**src/rtl/alu_pkg.sv**
```systemverilog
// Shared types and constants for the flag ALU: opcodes, controller states,
// flag bit positions and the flag-register select value.
package alu_pkg;

    typedef enum logic [2:0] {
        OP_ADD = 3'b000,
        OP_SUB = 3'b001,
        OP_AND = 3'b010,
        OP_OR  = 3'b011,
        OP_XOR = 3'b100,
        OP_SHL = 3'b101,
        OP_SHR = 3'b110,
        OP_MUL = 3'b111
    } op_e;

    typedef enum logic [1:0] {
        IDLE = 2'd0,
        MULT = 2'd1,
        DONE = 2'd2
    } state_e;

    localparam int unsigned FZ = 0;
    localparam int unsigned FN = 1;
    localparam int unsigned FC = 2;
    localparam int unsigned FV = 3;

    localparam logic [2:0] FULL_LOAD = 3'b100;

endpackage

```
**src/rtl/shift_add_mul.sv**
```systemverilog
// 8x8 unsigned iterative multiplier datapath: one shift-add step per enabled
// cycle; product_next exposes the accumulator value after the current step.
module shift_add_mul (
    input  logic        clk,
    input  logic        reset,
    input  logic        load,
    input  logic        step,
    input  logic [7:0]  a,
    input  logic [7:0]  b,
    output logic [2:0]  count,
    output logic [15:0] product_next
);

    logic [15:0] acc;
    logic [7:0]  mcand;
    logic [7:0]  mplr;

    // Multiplicand is shifted by the step count rather than shifting the
    // accumulator, so the full product is visible combinationally on step 8.
    always_comb begin
        product_next = acc;
        if (mplr[0]) begin
            product_next = acc + ({8'h00, mcand} << count);
        end
    end

    always_ff @(posedge clk) begin
        if (reset) begin
            acc   <= '0;
            mcand <= '0;
            mplr  <= '0;
            count <= '0;
        end else if (load) begin
            acc   <= '0;
            mcand <= a;
            mplr  <= b;
            count <= '0;
        end else if (step) begin
            acc   <= product_next;
            mplr  <= mplr >> 1;
            count <= count + 3'd1;
        end
    end

endmodule

```
**src/rtl/flag_alu.sv**
```systemverilog
// Flag-producing ALU: single-cycle logic/arithmetic ops plus an 8-step
// shift-add multiply, with a registered result and ZNCV flag vector.
module flag_alu
    import alu_pkg::*;
(
    input  logic       clk,
    input  logic       reset,
    input  logic       start,
    input  logic [2:0] op,
    input  logic [7:0] a,
    input  logic [7:0] b,
    output logic [7:0] y,
    output logic       busy,
    output logic       done,
    output logic [7:0] f,
    output logic [2:0] s
);

    state_e      state;
    state_e      state_next;
    logic        mul_load;
    logic        mul_step;
    logic        capture;
    logic [7:0]  res;
    logic        carry;
    logic        ovf;
    logic [8:0]  sum9;
    logic [7:0]  flags;
    logic [2:0]  mul_count;
    logic [15:0] mul_product;

    shift_add_mul u_mul (
        .clk          (clk),
        .reset        (reset),
        .load         (mul_load),
        .step         (mul_step),
        .a            (a),
        .b            (b),
        .count        (mul_count),
        .product_next (mul_product)
    );

    always_comb begin
        state_next = state;
        mul_load   = 1'b0;
        mul_step   = 1'b0;
        capture    = 1'b0;
        res        = '0;
        carry      = 1'b0;
        ovf        = 1'b0;
        sum9       = '0;
        case (state)
            IDLE: begin
                if (start) begin
                    if (op_e'(op) == OP_MUL) begin
                        mul_load   = 1'b1;
                        state_next = MULT;
                    end else begin
                        capture    = 1'b1;
                        state_next = DONE;
                        case (op_e'(op))
                            OP_ADD: begin
                                sum9  = {1'b0, a} + {1'b0, b};
                                res   = sum9[7:0];
                                carry = sum9[8];
                                ovf   = (a[7] == b[7]) && (res[7] != a[7]);
                            end
                            OP_SUB: begin
                                res   = a - b;
                                carry = (a < b);
                                ovf   = (a[7] != b[7]) && (res[7] != a[7]);
                            end
                            OP_AND: res = a & b;
                            OP_OR:  res = a | b;
                            OP_XOR: res = a ^ b;
                            OP_SHL: begin
                                res   = {a[6:0], 1'b0};
                                carry = a[7];
                                ovf   = a[7] ^ a[6];
                            end
                            OP_SHR: begin
                                res   = {1'b0, a[7:1]};
                                carry = a[0];
                            end
                            default: res = '0;
                        endcase
                    end
                end
            end
            MULT: begin
                mul_step = 1'b1;
                if (mul_count == 3'd7) begin
                    capture    = 1'b1;
                    state_next = DONE;
                    res        = mul_product[7:0];
                    carry      = |mul_product[15:8];
                    ovf        = |mul_product[15:8];
                end
            end
            DONE:    state_next = IDLE;
            default: state_next = IDLE;
        endcase

        flags     = '0;
        flags[FZ] = (res == 8'h00);
        flags[FN] = res[7];
        flags[FC] = carry;
        flags[FV] = ovf;
    end

    always_ff @(posedge clk) begin
        if (reset) begin
            state <= IDLE;
            y     <= '0;
            f     <= '0;
        end else begin
            state <= state_next;
            if (capture) begin
                y <= res;
                f <= flags;
            end
        end
    end

    assign busy = (state != IDLE);
    assign done = (state == DONE);
    assign s    = FULL_LOAD;

endmodule
```
**config.mk**
```make
export PLATFORM = asap7
export DESIGN_NAME = flag_alu
export DESIGN_NICKNAME = d
export VERILOG_FILES = /design/src/rtl/alu_pkg.sv /design/src/rtl/shift_add_mul.sv /design/src/rtl/flag_alu.sv
export SDC_FILE = /design/constraint.sdc
export NUM_CORES = 1
export LEC_CHECK = 0
export ABC_CLOCK_PERIOD_IN_PS = 570
export BUFFER_PORTS_ARGS = -buffer_cell BUFx2_ASAP7_75t_R
export CAP_MARGIN = 20
export CORE_MARGIN = 1.2
export CORE_UTILIZATION = 45
export CORNER = BC
export CTS_CLUSTER_SIZE = 10
export DETAILED_ROUTE_END_ITERATION = 10
export HOLD_SLACK_MARGIN = 6.0
export PLACE_DENSITY = 0.67
export SYNTH_ARGS = -nofsm -noshare
export SYNTH_HDL_FRONTEND = slang
export SYNTH_SLANG_ARGS = --single-unit
```
**constraint.sdc**
```tcl
# times in ps, capacitances in fF
create_clock -name clk -period 570 [get_ports clk]
set_input_delay 114 -clock clk [delete_from_list [all_inputs] [get_ports clk]]
set_output_delay 114 -clock clk [all_outputs]
set_load 2 [all_outputs]
```
Yosys cells after proc, flatten, opt, wreduce, memory -nomap -nowiden

Index checks and enable logic that the tools add are counted.

Magnitude comparators: 1
Equal/unequal tests: 16
Multiplexer cells: 29
Reductions and logical operators: 10
Shift-type cells: 1
Add/subtract/negate cells: 4
Bitwise logic cells: 4

Operators with widths:

| cell                                                                   | count |
|---|---|
| 8-bit one-hot mux with 7 select lines                                  | 1 |
| 8-bit 2-to-1 mux                                                       | 5 |
| 16-bit adder                                                           | 1 |
| 16-bit 2-to-1 mux                                                      | 1 |
| 8-bit one-hot mux with 2 select lines                                  | 1 |
| 8-bit by 3-bit left shift with 16-bit output                           | 1 |
| 3-bit equality test (second input constant)                            | 5 |
| 1-bit 2-to-1 mux                                                       | 12 |
| 8-bit by 8-bit adder with 9-bit output                                 | 1 |
| 8-bit bitwise AND                                                      | 1 |
| 8-bit logical NOT                                                      | 1 |
| 8-bit < comparator                                                     | 1 |
| 8-bit OR                                                               | 1 |
| 8-bit OR reduction                                                     | 1 |
| 8-bit subtractor                                                       | 1 |
| 8-bit bitwise XOR                                                      | 1 |
| 3-bit by 2-bit equality test with 1-bit output (second input constant) | 2 |
| 2-bit 2-to-1 mux                                                       | 3 |
| 1-bit one-hot mux with 2 select lines                                  | 3 |
| 2-bit != test (second input constant)                                  | 2 |
| 1-bit one-hot mux with 4 select lines                                  | 1 |
| 2-bit one-hot mux with 2 select lines                                  | 1 |
| 2-bit nonzero test                                                     | 2 |
| 3-bit by 1-bit adder with 3-bit output (second input constant)         | 1 |
| 12 further kinds                                                       | 15 |

Flip-flop bits (word level): 49
Input port bits: 22
Output and inout port bits: 21

Depth between registers and ports, before layout

Gate-level depths: netlist of the first run.

Word-level depth: 7
Depth in mapped cells: 17
Depth with buffers taken out: 17

Cells and area by module

From an unflattened synthesis of the first run, not the netlist that was laid out.

Cells, all modules: 762
Area, all modules: 88.748 µm²

By module, submodules not included:

| module        | times used | seq. area each (µm²) | cells an instance | area an instance (µm²) |
|---|---|---|---|---|
| shift_add_mul | 1          | 10.206               | 478               | 56.935 |
| flag_alu      | 1          | 3.791                | 284               | 31.814 |

Worst setup path before layout of the first run

Ideal clock, no wire load.

Kind: input -> register
Start point: in a[0]
End point: reg f[3]
Library setup time: 15.2 ps
Setup slack: 154.5 ps
Cell stages on the path: 17
Data arrival time: 400.3 ps
Cells stage by stage: AND2x2 > FAx1 > INVx1 > MAJx2 > MAJx2 > FAx1 > INVx1 > FAx1 > FAx1 > INVx1 > AO32x1 > NOR2x1 > NAND2x1 > OA211x2 > OR2x2 > AO211x2 > OA211x2

Longest elaborated chain between the ends: 7
Elaborated cells between the ends (all ways): 10

Ends and longest elaborated chain:

| element                                                                           | line                           | source |
|---|---|---|
| start, declared                                                                   | flag_alu.sv:10                 | `input logic [7:0] a,` |
| 8-bit subtractor / 8-bit by 8-bit adder with 9-bit output (equally long branches) | flag_alu.sv:69, flag_alu.sv:63 |  |
| 1-bit != test (on tied branches)                                                  | flag_alu.sv:71, flag_alu.sv:66 |  |
| 1-bit logical AND (on tied branches)                                              | flag_alu.sv:71, flag_alu.sv:66 |  |
| 1-bit one-hot mux with 3 select lines (*)                                         | flag_alu.sv:61                 | `case (op_e'(op))` |
| 1-bit 2-to-1 mux (*)                                                              | flag_alu.sv:55                 | `if (op_e'(op) == OP_MUL) begin` |
| 1-bit 2-to-1 mux (*)                                                              | flag_alu.sv:54                 | `if (start) begin` |
| 1-bit one-hot mux with 2 select lines (*)                                         | flag_alu.sv:52                 | `case (state)` |
| end signal, assigned                                                              | flag_alu.sv:120                | `f <= flags;` |
| end, declared                                                                     | flag_alu.sv:15                 | `output logic [7:0] f,` |

Every way passes the cells marked *; elsewhere a longest branch is shown, timed or not.
A chain may end at the register's enable or synchronous reset.

Worst setup path after layout of the first run

Start point: reg u_mul.count[0]
End point: reg f[3]

Longest elaborated chain between the ends: 6
Elaborated cells between the ends (all ways): 9

Ends and longest elaborated chain:

| element                                      | line                | source |
|---|---|---|
| start, declared                              | shift_add_mul.sv:10 | `output logic [2:0] count,` |
| start signal, assigned                       | shift_add_mul.sv:41 | `count <= count + 3'd1;` |
| 8-bit by 3-bit left shift with 16-bit output | shift_add_mul.sv:23 | `product_next = acc + ({8'h00, mcand} << count);` |
| 16-bit adder                                 | shift_add_mul.sv:23 |  |
| 16-bit 2-to-1 mux                            | shift_add_mul.sv:22 | `if (mplr[0]) begin` |
| 8-bit OR reduction                           | flag_alu.sv:97      | `ovf = \|mul_product[15:8];` |
| 1-bit 2-to-1 mux                             | flag_alu.sv:92      | `if (mul_count == 3'd7) begin` |
| 1-bit one-hot mux with 2 select lines        | flag_alu.sv:52      |  |

Several ways; a longest one is shown, not always the timed one.

==> results of run 1 <==
[sequential cells by signal (all words and copies together), names as in the netlist]
| signal | count |
|---|---|
| u_mul.acc | 16 |
| y | 7 |
| state | 2 |
| u_mul.mcand | 8 |
| f | 4 |
| u_mul.mplr | 8 |
| u_mul.count | 3 |
[final cells by class]
cell class,count,area (µm²),share of cell area [%]
Tap cell,94,2.74,3.48
Clock buffer,6,0.948,1.20
Tie cell,7,0.306,0.389
Timing Repair Buffer,37,2.73,3.46
Clock inverter,2,0.190,0.241
Multi-Input combinational cell,479,54.8,69.7
Sequential cell,48,14.0,17.8
Inverter,67,2.97,3.78
[cells by family after synthesis]
family                     count (synthesis)
AOI/OAI and AO/OA                        212
xor gates and xnor gates                  28
adders and majority gates                 27
buffers and inverters                    113
DFF                                       48
other                                      2
and+or+nand+nor                          212
[through the flow]
stage          util, %  cells  hold WS (ps)  cell area, µm²  worst slack (ps)
4_1_cts           48.1    740          46.0            78.7               150
2_1_floorplan        -    647          43.5            75.9               155
3_5_place_dp      47.4    732          45.8            77.6               112
3_3_place_gp      47.4    732          44.3            77.6               120
5_1_grt           48.1    740          48.4            78.7               135
6_report          48.1    740          46.8            78.7               148
[cell usage in the layout, fill, tap and decap left out, types with 7 or more instances in the layout]
| cell type | instances |
|---|---|
| OA22x2 | 8 |
| OA21x2 | 40 |
| OA211x2 | 40 |
| AOI22x1 | 12 |
| XNOR2x2 | 23 |
| DFFHQNx1 | 48 |
| FAx1 | 10 |
| INVx1 | 65 |
| AO221x1 | 10 |
| OR4x1 | 9 |
| NAND2x1 | 45 |
| AND2x2 | 35 |
| AO21x1 | 37 |
| BUFx2 | 35 |
| AO211x2 | 7 |
| OR2x2 | 10 |
| AND3x1 | 29 |
| OAI21x1 | 21 |
| NOR2x1 | 34 |
| NOR3x1 | 10 |
| AOI21x1 | 8 |
| OR3x1 | 24 |
| AO32x1 | 11 |
| MAJx2 | 17 |
[final timing paths]
check                               from  depth (start not counted)                         end  slack [ps]
min           u_mul.mplr[7]$_SDFFE_PP0P_                          2  u_mul.mplr[7]$_SDFFE_PP0P_          47
min reg2reg   u_mul.mplr[7]$_SDFFE_PP0P_                          2  u_mul.mplr[7]$_SDFFE_PP0P_          47
max reg2reg  u_mul.count[0]$_SDFFE_PP0P_                         13           f[3]$_SDFFE_PP0P_         148
max          u_mul.count[0]$_SDFFE_PP0P_                         13           f[3]$_SDFFE_PP0P_         148
[power by group through the flow]
stage | registers (W) | clock network, W | logic, W
finish | 0.000140 | 0.0000950 | 0.000102
global placement | 0.000145 | 0 | 0.000100
global route | 0.000140 | 0.0000998 | 0.000106
floorplan | 0.000142 | 0 | 0.0000886
CTS | 0.000140 | 0.0000961 | 0.000102
detailed placement | 0.000145 | 0 | 0.000101
[layer usage]
metal,up-vias,share of wire (%),global-route usage (%)
M1,2266,-,-
M2,3278,39,21.3
M3,378,48,17.9
M4,42,10,2.05
M5,0,2.2,1.77
M6,0,0,0
M7,-,0,0
[worst max-delay path, cell delays in order (launching register included)]
cell and delay, ps:
DFFHQNx1 93, NAND2x1 21, NOR2x1 19, AND3x1 23, FAx1 24, AO21x1 24, AO33x2 33, AOI22x1 17
AND3x2 27, NOR3x1 19, OR5x1 35, AND5x1 19, OR5x1 39, OA211x2 24
==> impl_metrics.ini, run 1 <==
[sta]
worst_clock_skew_ps = 2.80
fin_crit_sh_pct = 74.1
finalSetupTns_ps = 0
rsz0062_at_grt = no
fmax_ghz = 2.37
total_count_of_hold_check_failures_in_the_final_report = 0
layout_min_cycle_time_ps = 422
setup-violations-final = 0
drv_slew = 0
tightestPinTransition_ps = 162
max_slew_margin_pct = 49.3

[pwr]
ir_worst_vdd_v = 0.00134
clkPwrFrac_pct = 28.2
power_w = 0.000337
power.static_leakage_nw = 53.6
power_density_over_cell_area_nw_per_um2 = 4280
netSwitchingFraction_pct = 32.2
seq_power_share_pct = 41.5
cell_internal_pwr_w = 0.000228
p_switching_w = 0.000108
combinationalPowerShare_pct = 30.3

[drt]
route.detailed.wl_per_inst_um = 2.33
detailedRoute.firstIterationViolations = 126
routed-via-count = 5964
route.m3.wl_um = 835
postRouteAntennaNets = 0
m2_routed_wirelength_after_detailed_routing_um = 675
dr_wl_m4_um = 174
drc_errors = 0
vias_per_cell = 8.06
drt_wl_total_um = 1720
first_pass_iters = 6

[critical_path]
critical_path.startpoint_type = flop
endpoint_kind = flop
critPathMaxFanout = 22
path_class = reg -> reg
crit_arrival_ps = 467
worst_ep_required_time_ps = 615

[place]
finalWeightedCongestion = 0.581
dpl.hpwl_um = 1350
port_buffers = 35

[grt]
first_global_vias = 5378
grt_max_degree = 29
grt_remaining_overflow = 0
groute.usage.overall_pct = 8.91
global_route_wire_length_before_repair_um = 2700

[synth]
synth.avg_cell_area_um2 = 0.118
synthAdderAreaFrac_pct = 5.64
synthFlopType = DFFHQNx1
synth_area_leader_cell = DFFHQNx1
synth.top_cells.by_area = DFFHQNx1, OA211x2, OA21x2
netlist_area_um2 = 75.7
netlist_cell_types = 45
cell_with_the_most_instances_after_synthesis = INVx1
post_synth_and_or_nand_nor_area_fraction_pct = 26.5
seq_area_frac_synth_pct = 18.5
synth_comb_area_leader = compound AO/OA/AOI/OAI gates
post-synth-top-area-fraction_pct = 18.5
yosys.area_share.xor_xnor_pct = 5.93
syn-instance-count = 642
synth_compound_area_share_pct = 34.3
yosys_warnings = 1
yosys-top-cells-count = INVx1, DFFHQNx1, NAND2x1, OA211x2, OA21x2
async_reset_ff_share_pct = 0
synth-seq-cells = 48

[final_layout]
fraction_of_layout_instances_using_a_drive_strength_above_1_pct = 38.1
area_delta_synth_final_pct = 3.97
antenna_cells_inserted = 0
nFillCells = 847
nNetsFinal = 677

[run_status]
outcome = completed

[cts]
cts-root-to-sink-buffers = 2
post_cts.resized_instances = 0
cts-root-buf = BUFx4
cts.hold.buffers_added = 0
clkLatencyLatePin_ps = 45
cts.htree.levels = 2
tritoncts = built
tritoncts.num_buffers = 5
clock_pin_slew_worst_setup_and_hold_paths_ps = 22
post_cts.repair.setup_buffers = 0
clock-sinks = 48

[floorplanning]
num_io_pins = 43
num_rows = 47
initial_utilization_pct = 46.2
floorplan.die.height_um = 15.4
floorplan.core_area_um2 = 164
die_x_um = 15.4
floorplan.die_area_um2 = 236

[worst_hold_path]
min_path_type = reg -> reg

[job]
max_cap_viol_count = 0
(Power assumes the default switching activity.)
==> inputs of run 2 (changes only) <==
ABC_AREA = 1   (was not set)
ABC_CLOCK_PERIOD_IN_PS = 430   (was 570)
clock period = 430 ps   (was 570 ps; I/O delays follow)
==> run 2 against run 1 <==
Against the previous run: largest cell class unchanged; largest power group unchanged; sequential power grew 31%; clock power grew 18%; flip-flop and latch count is the same; wire length grew 20%; synthesized cell count grew 32%.
==> impl_metrics.ini, run 2 <==
[run_status]
outcome = completed

[cts]
clock-sinks = 48
tritoncts = built
cts-root-to-sink-buffers = 2
clkLatencyLatePin_ps = 45
clock_pin_slew_worst_setup_and_hold_paths_ps = 22
cts.htree.levels = 2
tritoncts.num_buffers = 5
cts-root-buf = BUFx4
cts.hold.buffers_added = 0
post_cts.resized_instances = 0
post_cts.repair.setup_buffers = 0

[sta]
max_slew_margin_pct = 61.9
fmax_ghz = 2.68
drv_slew = 0
finalSetupTns_ps = 0
postLayoutSetupSlackWorst_ps = 56.6
layout_min_cycle_time_ps = 373
rsz0062_at_grt = no
fin_crit_sh_pct = 86.8
worst_clock_skew_ps = 3.55
tightestPinTransition_ps = 122
setup-violations-final = 0
total_count_of_hold_check_failures_in_the_final_report = 0

[drt]
drt_wl_total_um = 2070
vias_per_cell = 7.34
dr_wl_m4_um = 168
routed-via-count = 6990
detailedRoute.firstIterationViolations = 182
first_pass_iters = 4
postRouteAntennaNets = 0
route.m3.wl_um = 1060
m2_routed_wirelength_after_detailed_routing_um = 807
route.detailed.wl_per_inst_um = 2.17
drc_errors = 0

[place]
dpl.hpwl_um = 1690
finalWeightedCongestion = 0.551
port_buffers = 35
post-place-ws_ps = 24.6

[floorplanning]
die_x_um = 16.6
floorplan.core_area_um2 = 199
floorplan.die_area_um2 = 277
num_io_pins = 43
initial_utilization_pct = 46.0
num_rows = 52
floorplan.die.height_um = 16.6

[synth]
post-synth-top-area-fraction_pct = 15.3
synthFlopType = DFFHQNx1
yosys_warnings = 1
netlist_cell_types = 46
syn-instance-count = 845
synth.top_cells.by_area = DFFHQNx1, AOI21x1, OAI21x1
synth-seq-cells = 48
netlist_area_um2 = 91.3
synth_area_leader_cell = DFFHQNx1
async_reset_ff_share_pct = 0
seq_area_frac_synth_pct = 15.3
synth.avg_cell_area_um2 = 0.108
yosys-top-cells-count = INVx1, AOI21x1, NAND2x1, OAI21x1, NOR2x1
cell_with_the_most_instances_after_synthesis = INVx1

[critical_path]
crit_arrival_ps = 408
worstSetupStartpoint = u_mul.count[1]$_SDFFE_PP0P_
critical_path.startpoint_type = flop
endpoint_kind = flop
worst_ep_required_time_ps = 465
crit-reg2reg-launch = u_mul.count[1]$_SDFFE_PP0P_
critPathMaxFanout = 25
path_class = reg -> reg

[final_layout]
area_delta_synth_final_pct = 2.43
antenna_cells_inserted = 0
fraction_of_layout_instances_using_a_drive_strength_above_1_pct = 19.5
most-common-layout-cells = INVx1, AOI21x1, NAND2x1
top_regs = u_mul.acc (16), u_mul.mcand (8), u_mul.mplr (8)
top_register = u_mul.acc
mostFrequentLayoutCell = INVx1
largest_reg_flops = 16
nFillCells = 1105
nNetsFinal = 879

[grt]
groute.usage.overall_pct = 8.98
grt_remaining_overflow = 0
first_global_vias = 6366
global_route_wire_length_before_repair_um = 3270
grt_max_degree = 32

[pwr]
ir_worst_vdd_v = 0.00180
power_density_over_cell_area_nw_per_um2 = 4780
power.static_leakage_nw = 62.7

[worst_hold_path]
timing.hold.worst.start = u_mul.acc[3]$_SDFFE_PP0P_
min_path_type = reg -> reg

[job]
max_cap_viol_count = 0
==> run 2: layout make-up <==
class / count / area [µm²] / area share (%)
well taps: 104 / 3.03 / 3.24
multi-input cells: 608 / 65.8 / 70.3
flip-flops and latches: 48 / 14.0 / 15.0
repair buffers: 42 / 3.28 / 3.51
clock buffers: 7 / 0.860 / 0.920
tie cells: 7 / 0.306 / 0.327
clock inverters: 1 / 0.117 / 0.125
inverters: 135 / 6.14 / 6.56
==> run 2: power by group <==
group	leakage (nW)	internal, W	switching [W]
Combinational	54.0	0.0000609	0.0000914
Clock	0.794	0.0000516	0.0000602
Sequential	7.89	0.000177	0.00000663
==> run 2: cell families (layout without fill, tap and decap cells) <==
logic type	count (synthesis)	in the layout	share of synthesized area, %
compound gates	301	301	37.0
simple gates	279	279	29.7
buf+inv	187	185	12.5
flops	48	48	15.3
xor+xnor	16	16	2.81
fa+ha+maj	12	12	2.52
other cells	2	7	0.0958
==> run 2: metrics by stage <==
stage | cell area (µm²) | hold slack [ps] | utilization, % | instances | power (W)
final | 93.5 | 48.8 | 47.1 | 952 | 0.000447
after global routing | 93.5 | 51.3 | 47.1 | 952 | 0.000460
after CTS | 93.5 | 48.3 | 47.1 | 952 | 0.000448
after detailed placement | 92.5 | 47.7 | 46.6 | 944 | 0.000342
after global placement | 92.5 | 47.9 | 46.6 | 944 | 0.000341
after floorplan | 91.5 | 46.5 | - | 850 | 0.000322
==> run 2: worst paths after layout <==
path	end	slack, ps	cells past startpoint
setup / recovery	f[3]$_SDFFE_PP0P_	57	17
hold reg to reg	u_mul.acc[3]$_SDFFE_PP0P_	49	2
hold / removal	u_mul.acc[3]$_SDFFE_PP0P_	49	2
setup reg to reg	f[3]$_SDFFE_PP0P_	57	17
==> run 2: critical path, stage by stage, from the launching register on <==
cell      delay [ps]
DFFHQNx1          62
INVx8             26
AOI21x1           31
NAND2x1           14
INVx1             13
FAx1              32
INVx1             14
NAND3x1           19
AOI21x1           19
AOI21x1           22
NOR2x1            18
INVx1             11
AOI21x1            8
OAI21x1           13
AOI21x1            9
NAND2x1           12
OAI21x1           13
AOI21x1           12
==> run 2: layer usage <==
| layer | track usage, % | part of all wire (%) | vias to the layer above |
|---|---|---|---|
| M3 | 19.0 | 51 | 389 |
| M1 | - | - | 2752 |
| M7 | 0 | 0 | - |
| M6 | 0 | 0 | 0 |
| M4 | 1.03 | 8.1 | 31 |
| M2 | 21.6 | 39 | 3818 |
| M5 | 1.45 | 1.6 | 0 |
==> inputs of run 3 (changes only) <==
PLACE_DENSITY = 0.75   (was 0.67)
==> run 3 against run 2 <==
Against the previous run: count of clock-buffer cells in the layout decreased by 1; global-route usage decreased by 0.25 points; worst setup slack got worse by 14 ps; hold slack worse by 0.078 ps; critical path depth stayed put; wire length shrank 2.7%; die area did not move; register-to-register slack got worse by 14 ps; clock skew barely moved; sequential share of layout area is essentially flat; via count grew 0.49%; largest power group unchanged.
==> impl_metrics.ini, run 3 (same netlist as run 2, synthesis figures left out) <==
[sta]
setup-violations-final = 0
layout_min_cycle_time_ps = 387
max_slew_margin_pct = 60.8
rsz0062_at_grt = no
tightestPinTransition_ps = 125
finalSetupTns_ps = 0
hold_ws_ps = 48.7
postLayoutSetupSlackWorst_ps = 42.6
drv_slew = 0
fmax_ghz = 2.58
worst_clock_skew_ps = 3.59
total_count_of_hold_check_failures_in_the_final_report = 0
fin_crit_sh_pct = 90.1

[drt]
first_pass_iters = 2
drt_wl_total_um = 2010
routed-via-count = 7024
postRouteAntennaNets = 0
detailedRoute.firstIterationViolations = 183
drc_errors = 0
route.detailed.wl_per_inst_um = 2.11
vias_per_cell = 7.38

[critical_path]
cp_cell_sequence = BUFx3 -> NOR2x1 -> OAI21x1 -> AOI21x1 -> NOR2x1 -> INVx1 -> NAND2x1 -> NOR2x1 -> AOI21x1 -> OAI21x1 -> XOR2x2 -> AOI21x1 -> NAND2x1 -> NOR2x1 -> NAND2x1 -> OAI21x1 -> AOI21x1
critPathTopFamily = simple AND/OR/NAND/NOR gates
crit-reg2reg-launch = u_mul.count[0]$_SDFFE_PP0P_
worstSetupStartpoint = u_mul.count[0]$_SDFFE_PP0P_
crit_arrival_ps = 423
cp_num_buf_inv = 2
critical_path.max_stage_delay_ps = 61
critPathMaxFanout = 28
worst_ep_required_time_ps = 466
slowest_stage = DFFHQNx1
path_class = reg -> reg
critical_path.startpoint_type = flop
endpoint_kind = flop

[cts]
cts.hold.buffers_added = 0
clock-sinks = 48
cts.htree.levels = 2
cts-root-buf = BUFx4
tritoncts.num_buffers = 5
tritoncts = built
cts-root-to-sink-buffers = 2
clkLatencyLatePin_ps = 46
clock_pin_slew_worst_setup_and_hold_paths_ps = 23
post_cts.repair.setup_buffers = 0
post_cts.resized_instances = 0

[worst_hold_path]
min_path_type = reg -> reg
timing.hold.worst.start = u_mul.acc[3]$_SDFFE_PP0P_

[place]
finalWeightedCongestion = 0.577
post-place-ws_ps = 25.9
detailed_place.area_um2 = 92.5
dpl.hpwl_um = 1640
port_buffers = 35

[final_layout]
ff_latch_area_um2 = 14.0
largest_reg_flops = 16
area_of_combinational_cells_with_multiple_inputs_um2 = 65.8
mostFrequentLayoutCell = INVx1
antenna_cells_inserted = 0
nNetsFinal = 879
most-common-layout-cells = INVx1, AOI21x1, NAND2x1
nFillCells = 1067
area_delta_synth_final_pct = 2.17
layout.cell_area.non_filler_um2 = 93.3
fraction_of_layout_instances_using_a_drive_strength_above_1_pct = 19.5
top_register = u_mul.acc
top_regs = u_mul.acc (16), u_mul.mcand (8), u_mul.mplr (8)

[job]
max_cap_viol_count = 0

[floorplanning]
num_io_pins = 43
floorplan.die.height_um = 16.6
num_rows = 52
initial_utilization_pct = 46.0
floorplan.die_area_um2 = 277
die_x_um = 16.6
floorplan.core_area_um2 = 199

[grt]
grt_remaining_overflow = 0
groute.usage.overall_pct = 8.72
first_global_vias = 6185
grt_max_degree = 29
global_route_wire_length_before_repair_um = 3170

[pwr]
power_w = 0.000433
power.static_leakage_nw = 62.4
power_density_over_cell_area_nw_per_um2 = 4640
ir_worst_vdd_v = 0.00187

[run_status]
outcome = completed
==> run 3: cell count changes in the layout (fill, tap and decap cells not counted) <==
| cell | before | now |
|---|---|---|
| BUFx12 | 1 | 0 |
| BUFx3 | 5 | 6 |
| BUFx6f | 2 | 1 |
| INVx3 | 0 | 1 |
| INVx5 | 1 | 2 |
| INVx6 | 1 | 0 |
==> run 3: layout make-up <==
type | instances | area share [%]
clock inverters | 2 | 0.188
inverters | 135 | 6.58
tie cells | 7 | 0.328
flip-flops and latches | 48 | 15.0
repair buffers | 42 | 3.45
well taps | 104 | 3.25
clock buffers | 6 | 0.672
multi-input cells | 608 | 70.5
==> run 3: worst min-delay path: stages (launching register included) <==
cell and delay (ps):
DFFHQNx1 42, AO21x1 15, AOI21x1 6
==> run 3: final timing paths <==
kind | endpoint | slack [ps] | cells after the start
hold reg to reg | u_mul.acc[3]$_SDFFE_PP0P_ | 49 | 2
setup / recovery | f[3]$_SDFFE_PP0P_ | 43 | 17
setup reg to reg | f[3]$_SDFFE_PP0P_ | 43 | 17
hold / removal | u_mul.acc[3]$_SDFFE_PP0P_ | 49 | 2
==> run 3: power by group <==
group / internal (W) / switching [W]
combinational: 0.0000607 / 0.0000911
sequential: 0.000177 / 0.00000637
clock: 0.0000369 / 0.0000613
==> run 3: layer usage <==
layer	vias to the layer above	GRT usage [%]	wire, µm
M6	0	0	0
M4	24	1.94	207
M2	3841	20.9	757
M1	2751	-	-
M5	0	0.724	16
M7	-	0	0
M3	408	18.3	1030
==> run 3: through the flow <==
stage               utilization, %  instances
finish                        47.0        952
global route                  47.0        952
floorplan                        -        850
CTS                           47.0        952
global placement              46.6        944
detailed placement            46.6        944
